### src/rtl/lcd_pkg.sv
// lcd_pkg: shared definitions for the HD44780 bus driver and init sequencer.
//   - FSM state encoding for lcd_bus_driver
//   - poll sub-phase encoding (used when LCD_BUSY_POLL_EN is defined)
//   - HD44780 opcode constants and default bus/execution timing at 50 MHz
//   - is_long_cmd(): identifies Clear Display / Return Home
package lcd_pkg;

    typedef enum logic [2:0] {
        ST_IDLE  = 3'd0,
        ST_SETUP = 3'd1,
        ST_EN_HI = 3'd2,
        ST_HOLD  = 3'd3,
        ST_EXEC  = 3'd4,
        ST_POLL  = 3'd5
    } lcd_state_e;

    typedef enum logic [1:0] {
        PH_SETUP = 2'd0,
        PH_EN    = 2'd1,
        PH_HOLD  = 2'd2
    } poll_phase_e;

    localparam logic [7:0] LCD_OP_CLEAR = 8'h01;
    localparam logic [7:0] LCD_OP_HOME  = 8'h02;

    localparam int unsigned LCD_SETUP_CYC     = 2;
    localparam int unsigned LCD_EN_CYC        = 12;
    localparam int unsigned LCD_HOLD_CYC      = 2;
    localparam int unsigned LCD_EXEC_CYC      = 2000;
    localparam int unsigned LCD_EXEC_LONG_CYC = 82000;
    localparam int unsigned LCD_CNT_W         = 17;

    // Instruction bytes 0x00..0x03: Clear (0x01) and Return Home (0x02/0x03,
    // bit 0 is don't-care). 0x00 shares the same decode and gets the long wait.
    function automatic logic is_long_cmd(input logic rs, input logic [7:0] data);
        logic [7:0] d1;
        d1 = data | 8'h01;
        return !rs && ((d1 == (LCD_OP_CLEAR | 8'h01)) || (d1 == (LCD_OP_HOME | 8'h01)));
    endfunction

endpackage

### src/rtl/lcd_delay_timer.sv
// lcd_delay_timer: loadable down-counter with terminal-count (zero) flag.
//   Clock       in   system clock
//   Reset       in   asynchronous, active-high
//   load_i      in   load load_val_i this cycle (has priority over counting)
//   load_val_i  in   value to load; a load of N-1 gives N cycles until zero_o
//   zero_o      out  counter is at zero (counting stops there)
module lcd_delay_timer
    import lcd_pkg::*;
#(
    parameter int unsigned CNT_W = LCD_CNT_W
) (
    input  logic             Clock,
    input  logic             Reset,
    input  logic             load_i,
    input  logic [CNT_W-1:0] load_val_i,
    output logic             zero_o
);

    logic [CNT_W-1:0] cnt_q;

    always_ff @(posedge Clock or posedge Reset) begin
        if (Reset) begin
            cnt_q <= '0;
        end else if (load_i) begin
            cnt_q <= load_val_i;
        end else if (cnt_q != '0) begin
            cnt_q <= cnt_q - 1'b1;
        end
    end

    assign zero_o = (cnt_q == '0);

endmodule

### src/rtl/lcd_bus_driver.sv
// lcd_bus_driver: HD44780 8-bit parallel bus stage. Takes one byte (RS + data)
// per valid/ready handshake, drives setup / EN pulse / hold on the bus, then
// waits out the controller execution time before accepting the next byte.
//   Clock, Reset        50 MHz clock, asynchronous active-high reset
//   cmd_valid/cmd_ready request handshake; cmd_ready = (state == IDLE)
//   cmd_rs, cmd_data    register select (1 = data) and byte to write
//   busy                high from acceptance until return to IDLE
//   done                one-cycle pulse in the IDLE cycle after a request
//   LCD_EN/RS/RW/DATA   bus outputs, all registered
// Optional feature, macro LCD_BUSY_POLL_EN: replaces the fixed execution wait
// with busy-flag polling. Adds LCD_DATA_IN (bus read value), LCD_DATA_OE
// (1 = drive LCD_DATA) and poll_timeout (sticky, cleared by Reset).
//
// state    | meaning
// IDLE     | waiting for request, cmd_ready high
// SETUP    | RS/RW/DATA settling before EN rises
// EN_HI    | EN high
// HOLD     | EN low, RS/DATA held
// EXEC     | fixed execution wait (normal or long)
// POLL     | busy-flag read cycles (LCD_BUSY_POLL_EN only)
module lcd_bus_driver
    import lcd_pkg::*;
#(
    parameter int unsigned SETUP_CYC     = LCD_SETUP_CYC,
    parameter int unsigned EN_CYC        = LCD_EN_CYC,
    parameter int unsigned HOLD_CYC      = LCD_HOLD_CYC,
    parameter int unsigned EXEC_CYC      = LCD_EXEC_CYC,
    parameter int unsigned EXEC_LONG_CYC = LCD_EXEC_LONG_CYC,
    parameter int unsigned CNT_W         = LCD_CNT_W
) (
    input  logic       Clock,
    input  logic       Reset,
    input  logic       cmd_valid,
    output logic       cmd_ready,
    input  logic       cmd_rs,
    input  logic [7:0] cmd_data,
    output logic       busy,
    output logic       done,
    output logic       LCD_EN,
    output logic       LCD_RS,
    output logic       LCD_RW,
    output logic [7:0] LCD_DATA
`ifdef LCD_BUSY_POLL_EN
    ,
    input  logic [7:0] LCD_DATA_IN,
    output logic       LCD_DATA_OE,
    output logic       poll_timeout
`endif
);

    localparam logic [CNT_W-1:0] LD_SETUP = CNT_W'(SETUP_CYC - 1);
    localparam logic [CNT_W-1:0] LD_EN    = CNT_W'(EN_CYC - 1);
    localparam logic [CNT_W-1:0] LD_HOLD  = CNT_W'(HOLD_CYC - 1);
    localparam logic [CNT_W-1:0] LD_LONG  = CNT_W'(EXEC_LONG_CYC - 1);
`ifndef LCD_BUSY_POLL_EN
    localparam logic [CNT_W-1:0] LD_EXEC  = CNT_W'(EXEC_CYC - 1);
`endif

    lcd_state_e       state_q;
    logic             en_q;
    logic             rs_q;
    logic [7:0]       data_q;
    logic             busy_q;
    logic             done_q;
    logic             accept;
    logic             tmr_load;
    logic [CNT_W-1:0] tmr_val;
    logic             tmr_zero;

`ifdef LCD_BUSY_POLL_EN
    poll_phase_e      phase_q;
    logic [CNT_W-1:0] poll_cnt_q;
    logic             rw_q;
    logic             oe_q;
    logic             db7_q;
    logic             timeout_q;
`else
    logic             long_q;
`endif

    assign cmd_ready = (state_q == ST_IDLE);
    assign accept    = cmd_valid && (state_q == ST_IDLE);

    lcd_delay_timer #(.CNT_W(CNT_W)) u_timer (
        .Clock      (Clock),
        .Reset      (Reset),
        .load_i     (tmr_load),
        .load_val_i (tmr_val),
        .zero_o     (tmr_zero)
    );

    // Timer is reloaded on every state (and poll phase) entry.
    always_comb begin
        tmr_load = 1'b0;
        tmr_val  = '0;
        unique case (state_q)
            ST_IDLE: begin
                if (accept) begin
                    tmr_load = 1'b1;
                    tmr_val  = LD_SETUP;
                end
            end
            ST_SETUP: begin
                if (tmr_zero) begin
                    tmr_load = 1'b1;
                    tmr_val  = LD_EN;
                end
            end
            ST_EN_HI: begin
                if (tmr_zero) begin
                    tmr_load = 1'b1;
                    tmr_val  = LD_HOLD;
                end
            end
            ST_HOLD: begin
                if (tmr_zero) begin
                    tmr_load = 1'b1;
`ifdef LCD_BUSY_POLL_EN
                    tmr_val  = LD_SETUP;
`else
                    tmr_val  = long_q ? LD_LONG : LD_EXEC;
`endif
                end
            end
`ifdef LCD_BUSY_POLL_EN
            ST_POLL: begin
                if (tmr_zero) begin
                    unique case (phase_q)
                        PH_SETUP: begin
                            tmr_load = 1'b1;
                            tmr_val  = LD_EN;
                        end
                        PH_EN: begin
                            tmr_load = 1'b1;
                            tmr_val  = LD_HOLD;
                        end
                        PH_HOLD: begin
                            tmr_load = db7_q;
                            tmr_val  = LD_SETUP;
                        end
                        default: ;
                    endcase
                end
            end
`endif
            default: ;
        endcase
    end

    always_ff @(posedge Clock or posedge Reset) begin
        if (Reset) begin
            state_q    <= ST_IDLE;
            en_q       <= 1'b0;
            rs_q       <= 1'b0;
            data_q     <= 8'h00;
            busy_q     <= 1'b0;
            done_q     <= 1'b0;
`ifdef LCD_BUSY_POLL_EN
            phase_q    <= PH_SETUP;
            poll_cnt_q <= '0;
            rw_q       <= 1'b0;
            oe_q       <= 1'b1;
            db7_q      <= 1'b0;
            timeout_q  <= 1'b0;
`else
            long_q     <= 1'b0;
`endif
        end else begin
            done_q <= 1'b0;
            unique case (state_q)
                ST_IDLE: begin
                    if (cmd_valid) begin
                        rs_q    <= cmd_rs;
                        data_q  <= cmd_data;
                        busy_q  <= 1'b1;
                        state_q <= ST_SETUP;
`ifndef LCD_BUSY_POLL_EN
                        long_q  <= is_long_cmd(cmd_rs, cmd_data);
`endif
                    end
                end
                ST_SETUP: begin
                    if (tmr_zero) begin
                        en_q    <= 1'b1;
                        state_q <= ST_EN_HI;
                    end
                end
                ST_EN_HI: begin
                    if (tmr_zero) begin
                        en_q    <= 1'b0;
                        state_q <= ST_HOLD;
                    end
                end
                ST_HOLD: begin
                    if (tmr_zero) begin
`ifdef LCD_BUSY_POLL_EN
                        // Turn the bus around for a busy-flag read.
                        rw_q       <= 1'b1;
                        rs_q       <= 1'b0;
                        oe_q       <= 1'b0;
                        phase_q    <= PH_SETUP;
                        poll_cnt_q <= '0;
                        state_q    <= ST_POLL;
`else
                        state_q    <= ST_EXEC;
`endif
                    end
                end
                ST_EXEC: begin
                    if (tmr_zero) begin
                        busy_q  <= 1'b0;
                        done_q  <= 1'b1;
                        state_q <= ST_IDLE;
                    end
                end
                ST_POLL: begin
`ifdef LCD_BUSY_POLL_EN
                    poll_cnt_q <= poll_cnt_q + 1'b1;
                    if (poll_cnt_q == LD_LONG) begin
                        // Controller never released busy: give up and
                        // leave a sticky flag for the sequencer.
                        en_q      <= 1'b0;
                        rw_q      <= 1'b0;
                        oe_q      <= 1'b1;
                        busy_q    <= 1'b0;
                        done_q    <= 1'b1;
                        timeout_q <= 1'b1;
                        state_q   <= ST_IDLE;
                    end else if (tmr_zero) begin
                        unique case (phase_q)
                            PH_SETUP: begin
                                en_q    <= 1'b1;
                                phase_q <= PH_EN;
                            end
                            PH_EN: begin
                                // Last EN-high cycle: read data is valid.
                                db7_q   <= LCD_DATA_IN[7];
                                en_q    <= 1'b0;
                                phase_q <= PH_HOLD;
                            end
                            PH_HOLD: begin
                                if (db7_q) begin
                                    phase_q <= PH_SETUP;
                                end else begin
                                    rw_q    <= 1'b0;
                                    oe_q    <= 1'b1;
                                    busy_q  <= 1'b0;
                                    done_q  <= 1'b1;
                                    state_q <= ST_IDLE;
                                end
                            end
                            default: phase_q <= PH_SETUP;
                        endcase
                    end
`else
                    state_q <= ST_IDLE;
`endif
                end
                default: state_q <= ST_IDLE;
            endcase
        end
    end

    assign LCD_EN   = en_q;
    assign LCD_RS   = rs_q;
    assign LCD_DATA = data_q;
    assign busy     = busy_q;
    assign done     = done_q;
`ifdef LCD_BUSY_POLL_EN
    assign LCD_RW       = rw_q;
    assign LCD_DATA_OE  = oe_q;
    assign poll_timeout = timeout_q;
`else
    assign LCD_RW = 1'b0;
`endif

endmodule

### config.mk
export PLATFORM = asap7
export DESIGN_NAME = lcd_bus_driver
export DESIGN_NICKNAME = d
export VERILOG_FILES = /design/src/rtl/lcd_pkg.sv /design/src/rtl/lcd_delay_timer.sv /design/src/rtl/lcd_bus_driver.sv
export SDC_FILE = /design/constraint.sdc
export NUM_CORES = 1
export LEC_CHECK = 0
export BUFFER_PORTS_ARGS = -buffer_cell BUFx4_ASAP7_75t_R
export CORE_MARGIN = 1
export CORE_UTILIZATION = 27
export CORNER = WC
export CTS_BUF_LIST = BUFx8_ASAP7_75t_R
export CTS_CLUSTER_SIZE = 14
export DETAILED_ROUTE_END_ITERATION = 7
export SYNTH_ARGS = -nofsm -noshare
export SYNTH_HDL_FRONTEND = slang
export SYNTH_SLANG_ARGS = --single-unit
### constraint.sdc
# times in ps, capacitances in fF
create_clock -name Clock -period 914 [get_ports Clock]
set_input_delay 91.4 -clock Clock [delete_from_list [all_inputs] [get_ports Clock]]
set_output_delay 91.4 -clock Clock [all_outputs]
set_load 10 [all_outputs]
==> Word level (Yosys, flattened, before mapping) <==
Cells that the tools add are included.
{ "totals": {"reg_bits": 33, "input_bits": 12, "output_inout_bits": 14, "word_cells": 58} }
{ "op_classes": {"addsub": 1, "eq_ne": 10, "n_mux": 23, "n_reduce_logical": 16} }
{ "op_table": {"columns": ["cell", "count"], "rows": [
  ["17-bit two-way mux", 4],
  ["17-bit one-hot mux with 4 select lines", 1],
  ["17-bit zero test", 1],
  ["17-bit nonzero test", 1],
  ["17-bit by 1-bit subtractor with 17-bit output (second input constant)", 1],
  ["3-bit two-way mux", 5],
  ["3-bit one-hot mux with 5 select lines", 1],
  ["2-bit != test (second input constant)", 5],
  ["1-bit two-way mux", 8],
  ["7-bit by 1-bit == test with 1-bit output (second input constant)", 1],
  ["7-bit zero test", 1],
  ["3-bit by 2-bit == test with 1-bit output (second input constant)", 2],
  ["1-bit one-hot mux with 2 select lines", 3],
  ["3-bit AND reduction", 2],
  ["2-bit nonzero test", 3],
  ["5-bit AND reduction", 1],
  ["4-bit two-way mux", 1],
  ["3-bit by 1-bit == test with 1-bit output (second input constant)", 1],
  ["3-bit == test (second input constant)", 1],
  ["3-bit zero test", 1],
  ["3-bit OR reduction", 1],
  ["1-bit logical AND", 2],
  ["2-bit AND reduction", 1],
  ["1-bit zero test", 1],
  ["1-bit logical OR", 1]
]} }

==> Longest topological paths before layout <==
Gate-level depths: netlist of the first run.
{ "logic_depth": {"word_depth": 5, "ltp_mapped": 7} }

==> Cells and area by module <==
From an unflattened synthesis of the first run, not the netlist that was laid out.
{ "hier_totals": {"cells_unflattened": 182, "area_unflattened_um2": 28.066} }
{ "modules_own_cells": {"columns": ["mod", "n_inst", "cells_per_inst", "area_each_um2", "seq_area_each_um2"], "rows": [
  ["lcd_delay_timer", 1, 92, 15.571, 6.444],
  ["lcd_bus_driver", 1, 90, 12.495, 6.065]
]} }

==> Least setup slack after synthesis of the first run <==
OpenSTA, ideal clock, no wires.
{ "synth_timing": {"path_type": "reg2reg", "start": "register state_q[2]", "end": "register u_timer.cnt_q[2]", "t_arrival_ps": 391.9, "required_time_ps": 879.9, "slack_ps": 488.0, "path_stages_with_launch": 8, "path_cell_list": "DFFASRHQNx1 -> AND3x1 -> BUFx3 -> AND2x2 -> AOI21x1 -> BUFx6f -> NAND2x2 -> OA21x2"} }
{ "synth_via": {"elab_chain_cells": 5, "elab_cells_between_ends": 11, "classes_between": "eq/ne: 3; mux: 4; reduce/logical: 4"} }
{ "synth_lines": {"columns": ["element", "line_no", "rtl"], "rows": [
  ["start: declaration", "lcd_bus_driver.sv:59", "lcd_state_e state_q;"],
  ["start signal: assignment", "lcd_bus_driver.sv:152", "state_q <= ST_IDLE;"],
  ["start signal: assignment", "lcd_bus_driver.sv:176", "state_q <= ST_SETUP;"],
  ["start signal: assignment", "lcd_bus_driver.sv:185", "state_q <= ST_EN_HI;"],
  ["3-bit zero test *", null, null],
  ["net cmd_ready", "lcd_bus_driver.sv:34", "output logic cmd_ready,"],
  ["1-bit logical AND", "lcd_bus_driver.sv:82", "assign accept = cmd_valid && (state_q == ST_IDLE);"],
  ["1-bit two-way mux", "lcd_bus_driver.sv:98", "if (accept) begin"],
  ["1-bit one-hot mux with 2 select lines", "lcd_bus_driver.sv:96", "unique case (state_q)"],
  ["17-bit two-way mux or 2-bit nonzero test (tied branches)", null, null],
  ["end signal: assignment", "lcd_delay_timer.sv:25", "cnt_q <= load_val_i;"],
  ["end signal: assignment", "lcd_delay_timer.sv:27", "cnt_q <= cnt_q - 1'b1;"],
  ["end: declaration", "lcd_delay_timer.sv:19", "logic [CNT_W-1:0] cnt_q;"]
]} }
Mark *: on every way through the listed nets, which the timed path passes. The rest lies on a longest branch.
A chain may end at the register's enable or synchronous reset.

==> Worst setup path in the final report of the first run <==
{ "layout_timing": {"start": "register u_timer.cnt_q[0]", "end": "register u_timer.cnt_q[14]"} }
{ "layout_via": {"elab_chain_cells": 4, "elab_cells_between_ends": 10, "classes_between": "add/sub: 1; mux: 6; reduce/logical: 3"} }
{ "layout_lines": {"columns": ["element"], "rows": [
  ["branches (longest 4 deep; another with 17-bit by 1-bit subtractor with 17-bit output)"]
]} }
Several ways; the timed one is not identified. The select of a mux whose other input is x is not followed.

==> results of run 1 <==
## layer usage
layer	vias to the layer above	track usage, %	share of wire, %	wire length (um)
M6	0	0	0	0
M2	1036	10.0	44	218
M4	23	1.53	6.7	33
M7	-	0	0	0
M1	702	-	-	-
M5	0	1.11	2.8	14
M3	90	7.72	46	226
## worst min-delay path, stage by stage
cell,delay (ps)
BUFx4,27
OR5x1,28
OAI21x1,12
## worst paths after layout
path | start | endpoint | depth (start not counted) | slack, ps
max | u_timer.cnt_q[0] | u_timer.cnt_q[14] | 5 | 429
min | cmd_data[7] | long_q | 3 | 70
max reg2reg | u_timer.cnt_q[0] | u_timer.cnt_q[14] | 5 | 429
min reg2reg | busy | busy | 1 | 83
max in group asynchronous | Reset | state_q[1] | 2 | 774
min in group asynchronous | Reset | LCD_DATA[1] | 2 | 93
## synth_stat cells
library cell and count:
NAND2x1 9, OAI21x1 5, AO21x1 9, NOR2x1 2, AND4x1 1, AND4x2 5, OR5x1 1, OR4x1 1
AO21x2 1, TIEHIx1 1, TIELOx1 1, OA211x2 2, XNOR2x2 4, OA21x2 17, AND5x1 4, AO22x1 1
AOI21x1 4, AND2x4 5, DFFASRHQNx1 33, BUFx6f 4, AND3x4 5, OR2x2 10, OR3x1 8, XOR2x2 3
AND5x2 2, AND2x2 4, NAND2x2 1, NAND3x1 1, INVx1 23, BUFx3 1, AND3x1 12, AND3x2 2
BUFx2 4
## per-stage QoR
stage / instances / utilization [%] / hold WS (ps) / total power, W / area, um2
after CTS: 315 / 33.7 / 68.6 / 0.000179 / 34.0
after floorplan: 218 / - / 79.7 / 0.000138 / 29.3
after global placement: 307 / 32.6 / 82.3 / 0.000151 / 32.9
after global routing: 315 / 33.7 / 70.4 / 0.000184 / 34.0
after detailed placement: 307 / 32.6 / 84.4 / 0.000152 / 32.9
final: 315 / 33.7 / 69.6 / 0.000178 / 34.0
## layout by cell type, fill, tap and decap left out, drive strengths merged
cell type,n
DFFASRHQN,33
TIEHI,33
BUF,29
INV,26
AND3,19
OA21,17
OR2,10
NAND2,10
AO21,10
AND2,9
OR3,8
AND4,6
AND5,6
OAI21,5
AOI21,4
XNOR2,4
XOR2,3
OA211,2
NOR2,2
NAND3,1
AO22,1
OR4,1
OR5,1
TIELO,1
## flip-flops by register name (all words and copies together) (netlist names)
| signal | count |
|---|---|
| LCD_DATA | 8 |
| LCD_EN | 1 |
| LCD_RS | 1 |
| busy | 1 |
| done | 1 |
| long_q | 1 |
| state_q | 3 |
| u_timer.cnt_q | 17 |
## cell families (layout without fill, tap and decap cells)
| kind of cell | Yosys count | count (layout) | synth area share [%] |
|---|---|---|---|
| buffers and inverters | 32 | 55 | 7.06 |
| xor gates and xnor gates | 7 | 7 | 4.03 |
| AOI/OAI and AO/OA | 39 | 39 | 14.5 |
| and+or+nand+nor | 73 | 73 | 29.2 |
| DFF | 33 | 33 | 44.9 |
| other | 2 | 34 | 0.314 |
## where the power goes
part	internal (W)	leakage [nW]	switching [W]
registers	0.0000509	77.6	0.0000142
clock network	0.0000151	18.3	0.0000115
logic	0.0000429	249	0.0000426
total	0.000109	345	0.0000683
## final cells by class
type,instances,share of cell area (%)
Clock buffer,5,2.58
Sequential cell,33,36.8
Inverter,23,3.00
Timing Repair Buffer,24,7.21
Tap cell,74,6.35
Multi-Input combinational cell,119,39.2
Tie cell,34,4.38
Clock inverter,3,0.472
==> flow_summary.json, run 1 <==
{
  "slew_violations": 0,
  "synth_area_um2": 27.9,
  "holdBufCountCts": 0,
  "drtIter0Drc": 35,
  "slowest_stage": "DFFASRHQNx1",
  "clock_skew_ps": 3.67,
  "wire_per_inst_um": 1.57,
  "area_growth_pct": 21.9,
  "synth.avg_cell_area_um2": 0.150,
  "drtPass1Iterations": 2,
  "rsz0062_at_grt": "no",
  "pin_count": 26,
  "dieArea_um2": 148,
  "finalCritPeriodShare_pct": 53.1,
  "synth-seq-cells": 33,
  "worstPathArrival_ps": 521,
  "die_w_um": 12.2,
  "cp-end-kind": "register",
  "port-buffer-count": 24,
  "worst_slack_ps": 429,
  "post_cts_resized": 0,
  "power_density_nw_per_um2": 5230,
  "fp-row-count": 37,
  "ys_warn_count": 1,
  "crit_required_ps": 950,
  "status": "complete, no violations",
  "gp_congestion": 0.550,
  "hp-class": "in -> reg",
  "cp_top_family": "simple AND/OR/NAND/NOR gates",
  "postCtsSetupRepairBufs": 0,
  "tightest_slew_ps": 224,
  "max_stage_delay_ps": 112,
  "clk_latency_ps": 66,
  "post-dp-hpwl_um": 360,
  "ctsHtreeMaxLevel": 2,
  "drc": 0,
  "grt.total_usage_pct": 4.15,
  "numCtsBuffers": 5,
  "yosys.cell_types.count": 33,
  "layout-drive-gt1-share_pct": 38.6,
  "core_area_um2": 101,
  "synth-seq-area-share_pct": 44.9,
  "fmax_mhz": 2060,
  "nNetsFinal": 252,
  "crit_path_start_kind": "register",
  "multi_input_area_um2": 13.3,
  "fill_cells": 471,
  "peakVddDrop_mv": 1.97,
  "clockBufferDepth": 2,
  "critical_path.max_fanout": 15,
  "drv_cap": 0,
  "num_vias": 1851,
  "hold_viol": 0,
  "pre_cts_ws_ps": 431,
  "grt_start_max_net_pins": 34,
  "setup_viol": 0,
  "synth_cells": 186,
  "grt_pass1_wl_um": 801,
  "slew-limit-headroom_pct": 30.0,
  "ant_nets": 0,
  "cts_root_buf": "BUFx8",
  "seq_area_um2": 12.5,
  "worst-setup-path-type": "reg -> reg",
  "insertedDiodeCount": 0,
  "grt_pass1_vias": 1736,
  "fin_crit_ps": 485,
  "tritoncts": "done",
  "die_h_um": 12.2,
  "path_cells": "AND5x2 -> AND3x2 -> AOI21x1 -> NAND2x2 -> AND2x2",
  "clock_sinks": 33,
  "ys_top_cells_by_area": "DFFASRHQNx1 (45%), OA21x2 (6.2%), AND3x1 (3.8%)",
  "power_leakage_nw": 345,
  "clkTransAtPathRegs_ps": 21,
  "grt_overflow": 0,
  "critPathBufInv": 0,
  "start_util_pct": 27.6,
  "routed_wirelength_um": 493,
  "fin_setup_tns_ps": 0,
  "yosys.area.top_type_share_pct": 44.9,
  "yosysTopAreaCell": "DFFASRHQNx1",
  "vias_per_cell": 5.88
}
(Power assumes the default switching activity.)
==> inputs of run 2 (changes only) <==
==> constraint.sdc (replaced) <==
# times in ps, capacitances in fF
create_clock -name Clock -period 450 [get_ports Clock]
set_input_delay 45 -clock Clock [delete_from_list [all_inputs] [get_ports Clock]]
set_output_delay 45 -clock Clock [all_outputs]
set_load 10 [all_outputs]
==> run 2 against run 1 <==
Compared with the run above: first-iteration DRC count decreased by 26%; non-clock buffer count increased by 21; count of clock-buffer cells in the layout unchanged; die area unchanged; combinational power increased by 130%; final area increased by 4.6%; global-route usage increased by 0.29 points; utilization increased by 1.6 points; largest cell class unchanged; highest routed layer unchanged.
==> flow_summary.json, run 2 (synthesis gave the netlist of run 1 again) <==
{
  "status": "complete, no violations",
  "place_inst": 328,
  "ant_nets": 0,
  "fill_cells": 498,
  "stdcell_count": 336,
  "start_util_pct": 27.6,
  "largest-register": "u_timer.cnt_q",
  "worst_r2r_endpoint": "u_timer.cnt_q[8]",
  "p_switching_w": 0.000143,
  "grt_overflow": 0,
  "insertedDiodeCount": 0,
  "power_density_nw_per_um2": 10600,
  "worst-setup-path-type": "reg -> reg",
  "postCtsSetupRepairBufs": 0,
  "path_cells": "AND5x2 -> AND3x2 -> AOI21x1 -> BUFx2 -> OA21x2 -> OA21x2",
  "fin_setup_tns_ps": 0,
  "slowest_stage": "DFFASRHQNx1",
  "min-delay-start": "cmd_data[7]",
  "intPower_w": 0.000232,
  "crit_required_ps": 487,
  "clock_sinks": 33,
  "slew_violations": 0,
  "r2r-start": "u_timer.cnt_q[2]",
  "grt_pass1_wl_um": 851,
  "pin_count": 26,
  "crit_path_start_kind": "register",
  "post-dp-hpwl_um": 393,
  "power_leakage_nw": 373,
  "crit_end": "u_timer.cnt_q[8]",
  "tightest_slew_ps": 221,
  "peakVddDrop_mv": 3.81,
  "grt.total_usage_pct": 4.44,
  "startpoint": "u_timer.cnt_q[2]",
  "final_cell_mix": "DFFASRHQNx1 (33), TIEHIx1 (33), BUFx4 (24)",
  "combPwrFrac_pct": 52.7,
  "num_vias": 1913,
  "finalCritPeriodShare_pct": 94.2,
  "area_growth_pct": 27.5,
  "cp-end-kind": "register",
  "clockBufferDepth": 2,
  "fin_crit_ps": 424,
  "nNetsFinal": 273,
  "tritoncts": "done",
  "largest_reg_flops": 17,
  "setup_viol": 0,
  "grt_pass1_vias": 1803,
  "whs_ps": 23.5,
  "core_area_um2": 101,
  "gp_congestion": 0.555,
  "max_stage_delay_ps": 109,
  "fp-row-count": 37,
  "hp-class": "in -> reg",
  "drtIter0Drc": 26,
  "drv_cap": 0,
  "grt_start_max_net_pins": 34,
  "crit_top_cell": "OA21x2",
  "cts_root_buf": "BUFx8",
  "ctsHtreeMaxLevel": 2,
  "routed_wirelength_um": 517,
  "ff2ff_path_depth": 6,
  "post_cts_resized": 0,
  "r2r_setup_slack_ps": 26,
  "switching_share_pct": 38.2,
  "holdBufCountCts": 0,
  "layout-drive-gt1-share_pct": 43.9,
  "dieArea_um2": 148,
  "port-buffer-count": 24,
  "worstPathArrival_ps": 461,
  "hold_viol": 0,
  "die_w_um": 12.2,
  "slew-limit-headroom_pct": 30.9,
  "clk_latency_ps": 67,
  "numCtsBuffers": 5,
  "rsz0062_at_grt": "no",
  "clock_skew_ps": 3.14,
  "clkTransAtPathRegs_ps": 22,
  "p_clk_share_pct": 14.9,
  "critical_path.max_fanout": 8,
  "wire_per_inst_um": 1.54,
  "fmax_mhz": 2360,
  "seqPwrFrac_pct": 32.4,
  "die_h_um": 12.2,
  "vias_per_cell": 5.69,
  "drc": 0,
  "drtPass1Iterations": 2
}
## run 2: power groups by stage
stage	logic, W	clock network, W	registers [W]
after global routing	0.000206	0.0000605	0.000124
final	0.000198	0.0000560	0.000122
after detailed placement	0.000198	0	0.000123
after CTS	0.000198	0.0000576	0.000122
after global placement	0.000198	0	0.000123
after floorplan	0.000153	0	0.000128
## run 2: how the worst min path moves through the flow
stage	end	slack [ps]	cells after the start
global placement	busy	82	1
detailed placement	busy	84	1
CTS	long_q	23	3
global route	long_q	23	3
floorplan	long_q	62	2
finish	long_q	23	3
## run 2: critical path: cells and delay by family, from the launching register on
family,cells,cell delay (ps)
simple gates,2,104
flops,1,109
compound gates,3,120
buf+inv,1,59
## run 2: cell type report
cell class	count	area, um2	area share [%]
Sequential cell	33	12.5	35.2
Tap cell	74	2.16	6.07
Timing Repair Buffer	45	3.98	11.2
Clock buffer	5	0.875	2.46
Inverter	23	1.02	2.87
Clock inverter	3	0.204	0.574
Tie cell	34	1.49	4.18
Multi-Input combinational cell	119	13.3	37.4
## run 2: per-layer routing
| layer | GRT usage (%) | vias up | routed length, um |
|---|---|---|---|
| M1 | - | 744 | - |
| M2 | 11.1 | 1049 | 225 |
| M3 | 8.11 | 92 | 240 |
| M4 | 1.45 | 28 | 34 |
| M5 | 1.14 | 0 | 17 |
| M6 | 0 | 0 | 0 |
| M7 | 0 | - | 0 |
## run 2: per-stage QoR
step / power (W) / setup slack [ps] / instance area, um2 / utilization [%]
6_report: 0.000376 / 26.2 / 35.5 / 35.2
5_1_grt: 0.000390 / 11.5 / 35.5 / 35.2
4_1_cts: 0.000378 / 26.8 / 35.5 / 35.2
3_5_place_dp: 0.000321 / 31.0 / 34.5 / 34.2
3_3_place_gp: 0.000321 / 38.4 / 34.5 / 34.2
2_1_floorplan: 0.000280 / 24.0 / 29.3 / -
==> inputs of run 3 (changes only) <==
==> constraint.sdc (replaced) <==
# times in ps, capacitances in fF
create_clock -name Clock -period 355 [get_ports Clock]
set_input_delay 35.5 -clock Clock [delete_from_list [all_inputs] [get_ports Clock]]
set_output_delay 35.5 -clock Clock [all_outputs]
set_load 10 [all_outputs]
==> run 3 against run 2 <==
Compared with the run above: the flow now finishes with violations (negative setup slack); non-clock buffer count increased by 38; largest power group unchanged; critical path type unchanged; first-iteration DRC count increased by 88%; combinational power increased by 44%; largest cell class unchanged; worst setup slack got worse by 66 ps; fmax increased by 7.4%; sequential cell count unchanged; utilization increased by 3.8 points; final area increased by 11%; global-route usage increased by 0.46 points; die area unchanged.
==> flow_summary.json, run 3 (synthesis gave the netlist of run 1 again) <==
{
  "p_switching_w": 0.000189,
  "slew_violations": 0,
  "die_h_um": 12.2,
  "path_cells": "AND5x2 -> AND3x4 -> AOI21x1 -> BUFx3 -> OA21x2 -> OA21x2",
  "max_stage_delay_ps": 98,
  "largest_reg_flops": 17,
  "seqPwrFrac_pct": 29.9,
  "final_cell_mix": "BUFx2 (40), DFFASRHQNx1 (33), TIEHIx1 (33)",
  "area_growth_pct": 41.4,
  "largest-register": "u_timer.cnt_q",
  "intPower_w": 0.000316,
  "clock_sinks": 33,
  "drtIter0Drc": 49,
  "hold_viol": 0,
  "tightest_slew_ps": 222,
  "worst-setup-path-type": "reg -> reg",
  "place_inst": 358,
  "ff2ff_path_depth": 6,
  "grt_pass1_vias": 2018,
  "insertedDiodeCount": 0,
  "cp_top_family": "simple AND/OR/NAND/NOR gates",
  "slew-limit-headroom_pct": 30.7,
  "p_clk_share_pct": 13.7,
  "critPathBufInv": 1,
  "clock_skew_ps": 2.67,
  "grt_pass1_wl_um": 944,
  "core_area_um2": 101,
  "drc": 0,
  "finalCritPeriodShare_pct": 111,
  "violations": "negative setup slack",
  "ctsHtreeMaxLevel": 2,
  "crit_top_cell": "OA21x2",
  "whs_ps": 15.0,
  "grt_overflow": 0,
  "routed_wirelength_um": 563,
  "gp_congestion": 0.546,
  "vias_per_cell": 5.65,
  "min_path_cells": 3,
  "dieArea_um2": 148,
  "crit_required_ps": 392,
  "switching_share_pct": 37.4,
  "fin_setup_tns_ps": -503,
  "drtPass1Iterations": 3,
  "final_util_pct": 39.1,
  "setup_viol": 22,
  "fill_cells": 501,
  "die_w_um": 12.2,
  "stdcell_count": 374,
  "port-buffer-count": 24,
  "wire_per_inst_um": 1.51,
  "status": "complete, but fails checks",
  "combPwrFrac_pct": 56.4,
  "fin_crit_ps": 395,
  "cts_root_buf": "BUFx8",
  "worst_slack_ps": -39.6,
  "slowest_stage": "DFFASRHQNx1",
  "critical_path.max_fanout": 7,
  "clkTransAtPathRegs_ps": 21,
  "ant_nets": 0,
  "start_util_pct": 27.6,
  "numCtsBuffers": 5,
  "drv_cap": 0,
  "hp-class": "in -> reg",
  "power_leakage_nw": 476,
  "cp-end-kind": "register",
  "layout-drive-gt1-share_pct": 51.3,
  "fmax_mhz": 2530,
  "power_density_nw_per_um2": 12800,
  "pin_count": 26,
  "layout_commonest_cell": "BUFx2",
  "crit_path_start_kind": "register",
  "peakVddDrop_mv": 5.07,
  "rsz0062_at_grt": "yes",
  "clk_latency_ps": 66,
  "post-dp-hpwl_um": 421,
  "grt.total_usage_pct": 4.89,
  "nNetsFinal": 311,
  "crit_cells": 6,
  "grt_start_max_net_pins": 34,
  "tritoncts": "done",
  "clockBufferDepth": 2,
  "worstPathArrival_ps": 432,
  "num_vias": 2113,
  "fp-row-count": 37,
  "holdBufCountCts": 0
}
[run 3: cell count changes in the layout (fill, tap and decap cells not counted)]
cell and change:
AND2x2 -1, AND2x4 +1, AND3x2 -1, AND3x4 +1, AND5x1 -1, AND5x2 +1, BUFx2 +19, BUFx3 +11
BUFx6f +8, INVx1 +1, INVx4 -1, NAND2x1 -1, NAND2x2 +1
[run 3: area by class of cell]
type	count	area (um2)	area share, %
Tap cell	74	2.16	5.48
Inverter	23	1.02	2.59
Tie cell	34	1.49	3.77
Sequential cell	33	12.5	31.7
Multi-Input combinational cell	119	13.7	34.8
Timing Repair Buffer	83	7.49	19.0
Clock buffer	5	0.875	2.22
Clock inverter	3	0.160	0.407
[run 3: per-stage QoR]
step	setup slack [ps]	power [W]	cell area, um2
finish	-39.6	0.000506	39.4
global route	-54.5	0.000524	39.4
CTS	-39.8	0.000504	38.9
detailed placement	-45.7	0.000429	37.0
global placement	-39.2	0.000428	37.0
floorplan	-46.9	0.000355	29.4
[run 3: final timing paths]
kind	from	endpoint	slack, ps
setup / recovery	u_timer.cnt_q[4]	u_timer.cnt_q[8]	-40
hold / removal	cmd_data[7]	long_q	15
setup reg to reg	u_timer.cnt_q[4]	u_timer.cnt_q[8]	-40
hold reg to reg	busy	busy	81
max in group asynchronous	Reset	LCD_EN	274
min in group asynchronous	Reset	LCD_DATA[3]	38
[run 3: worst reg2reg max path, stage by stage, from the launching register on]
cell         delay (ps)
DFFASRHQNx1          98
AND5x2               65
AND3x4               45
AOI21x1              41
BUFx3                50
OA21x2               37
OA21x2               29
[run 3: power groups by stage]
| stage | logic [W] | clock network (W) | registers [W] |
|---|---|---|---|
| 2_1_floorplan | 0.000194 | 0 | 0.000162 |
| 3_3_place_gp | 0.000275 | 0 | 0.000152 |
| 3_5_place_dp | 0.000276 | 0 | 0.000153 |
| 4_1_cts | 0.000282 | 0.0000703 | 0.000152 |
| 5_1_grt | 0.000296 | 0.0000735 | 0.000154 |
| 6_report | 0.000285 | 0.0000693 | 0.000151 |
[run 3: metal layers]
metal | part of all wire (%) | wire [um] | global-route usage [%]
M7 | 0 | 0 | 0
M4 | 5.9 | 33 | 1.42
M2 | 42 | 238 | 11.4
M5 | 3.2 | 18 | 1.45
M6 | 0 | 0 | 0
M3 | 48 | 272 | 9.63
[run 3: timing repair]
| action | 4_1_cts | 5_1_grt |
|---|---|---|
| gates resized for setup | 11 | 5 |
| setup buffers | 5 | 3 |
| setup endpoints to repair | 32 | 31 |
| endpoints found under the hold margin | 0 | 0 |
| pin swaps | 8 | 14 |
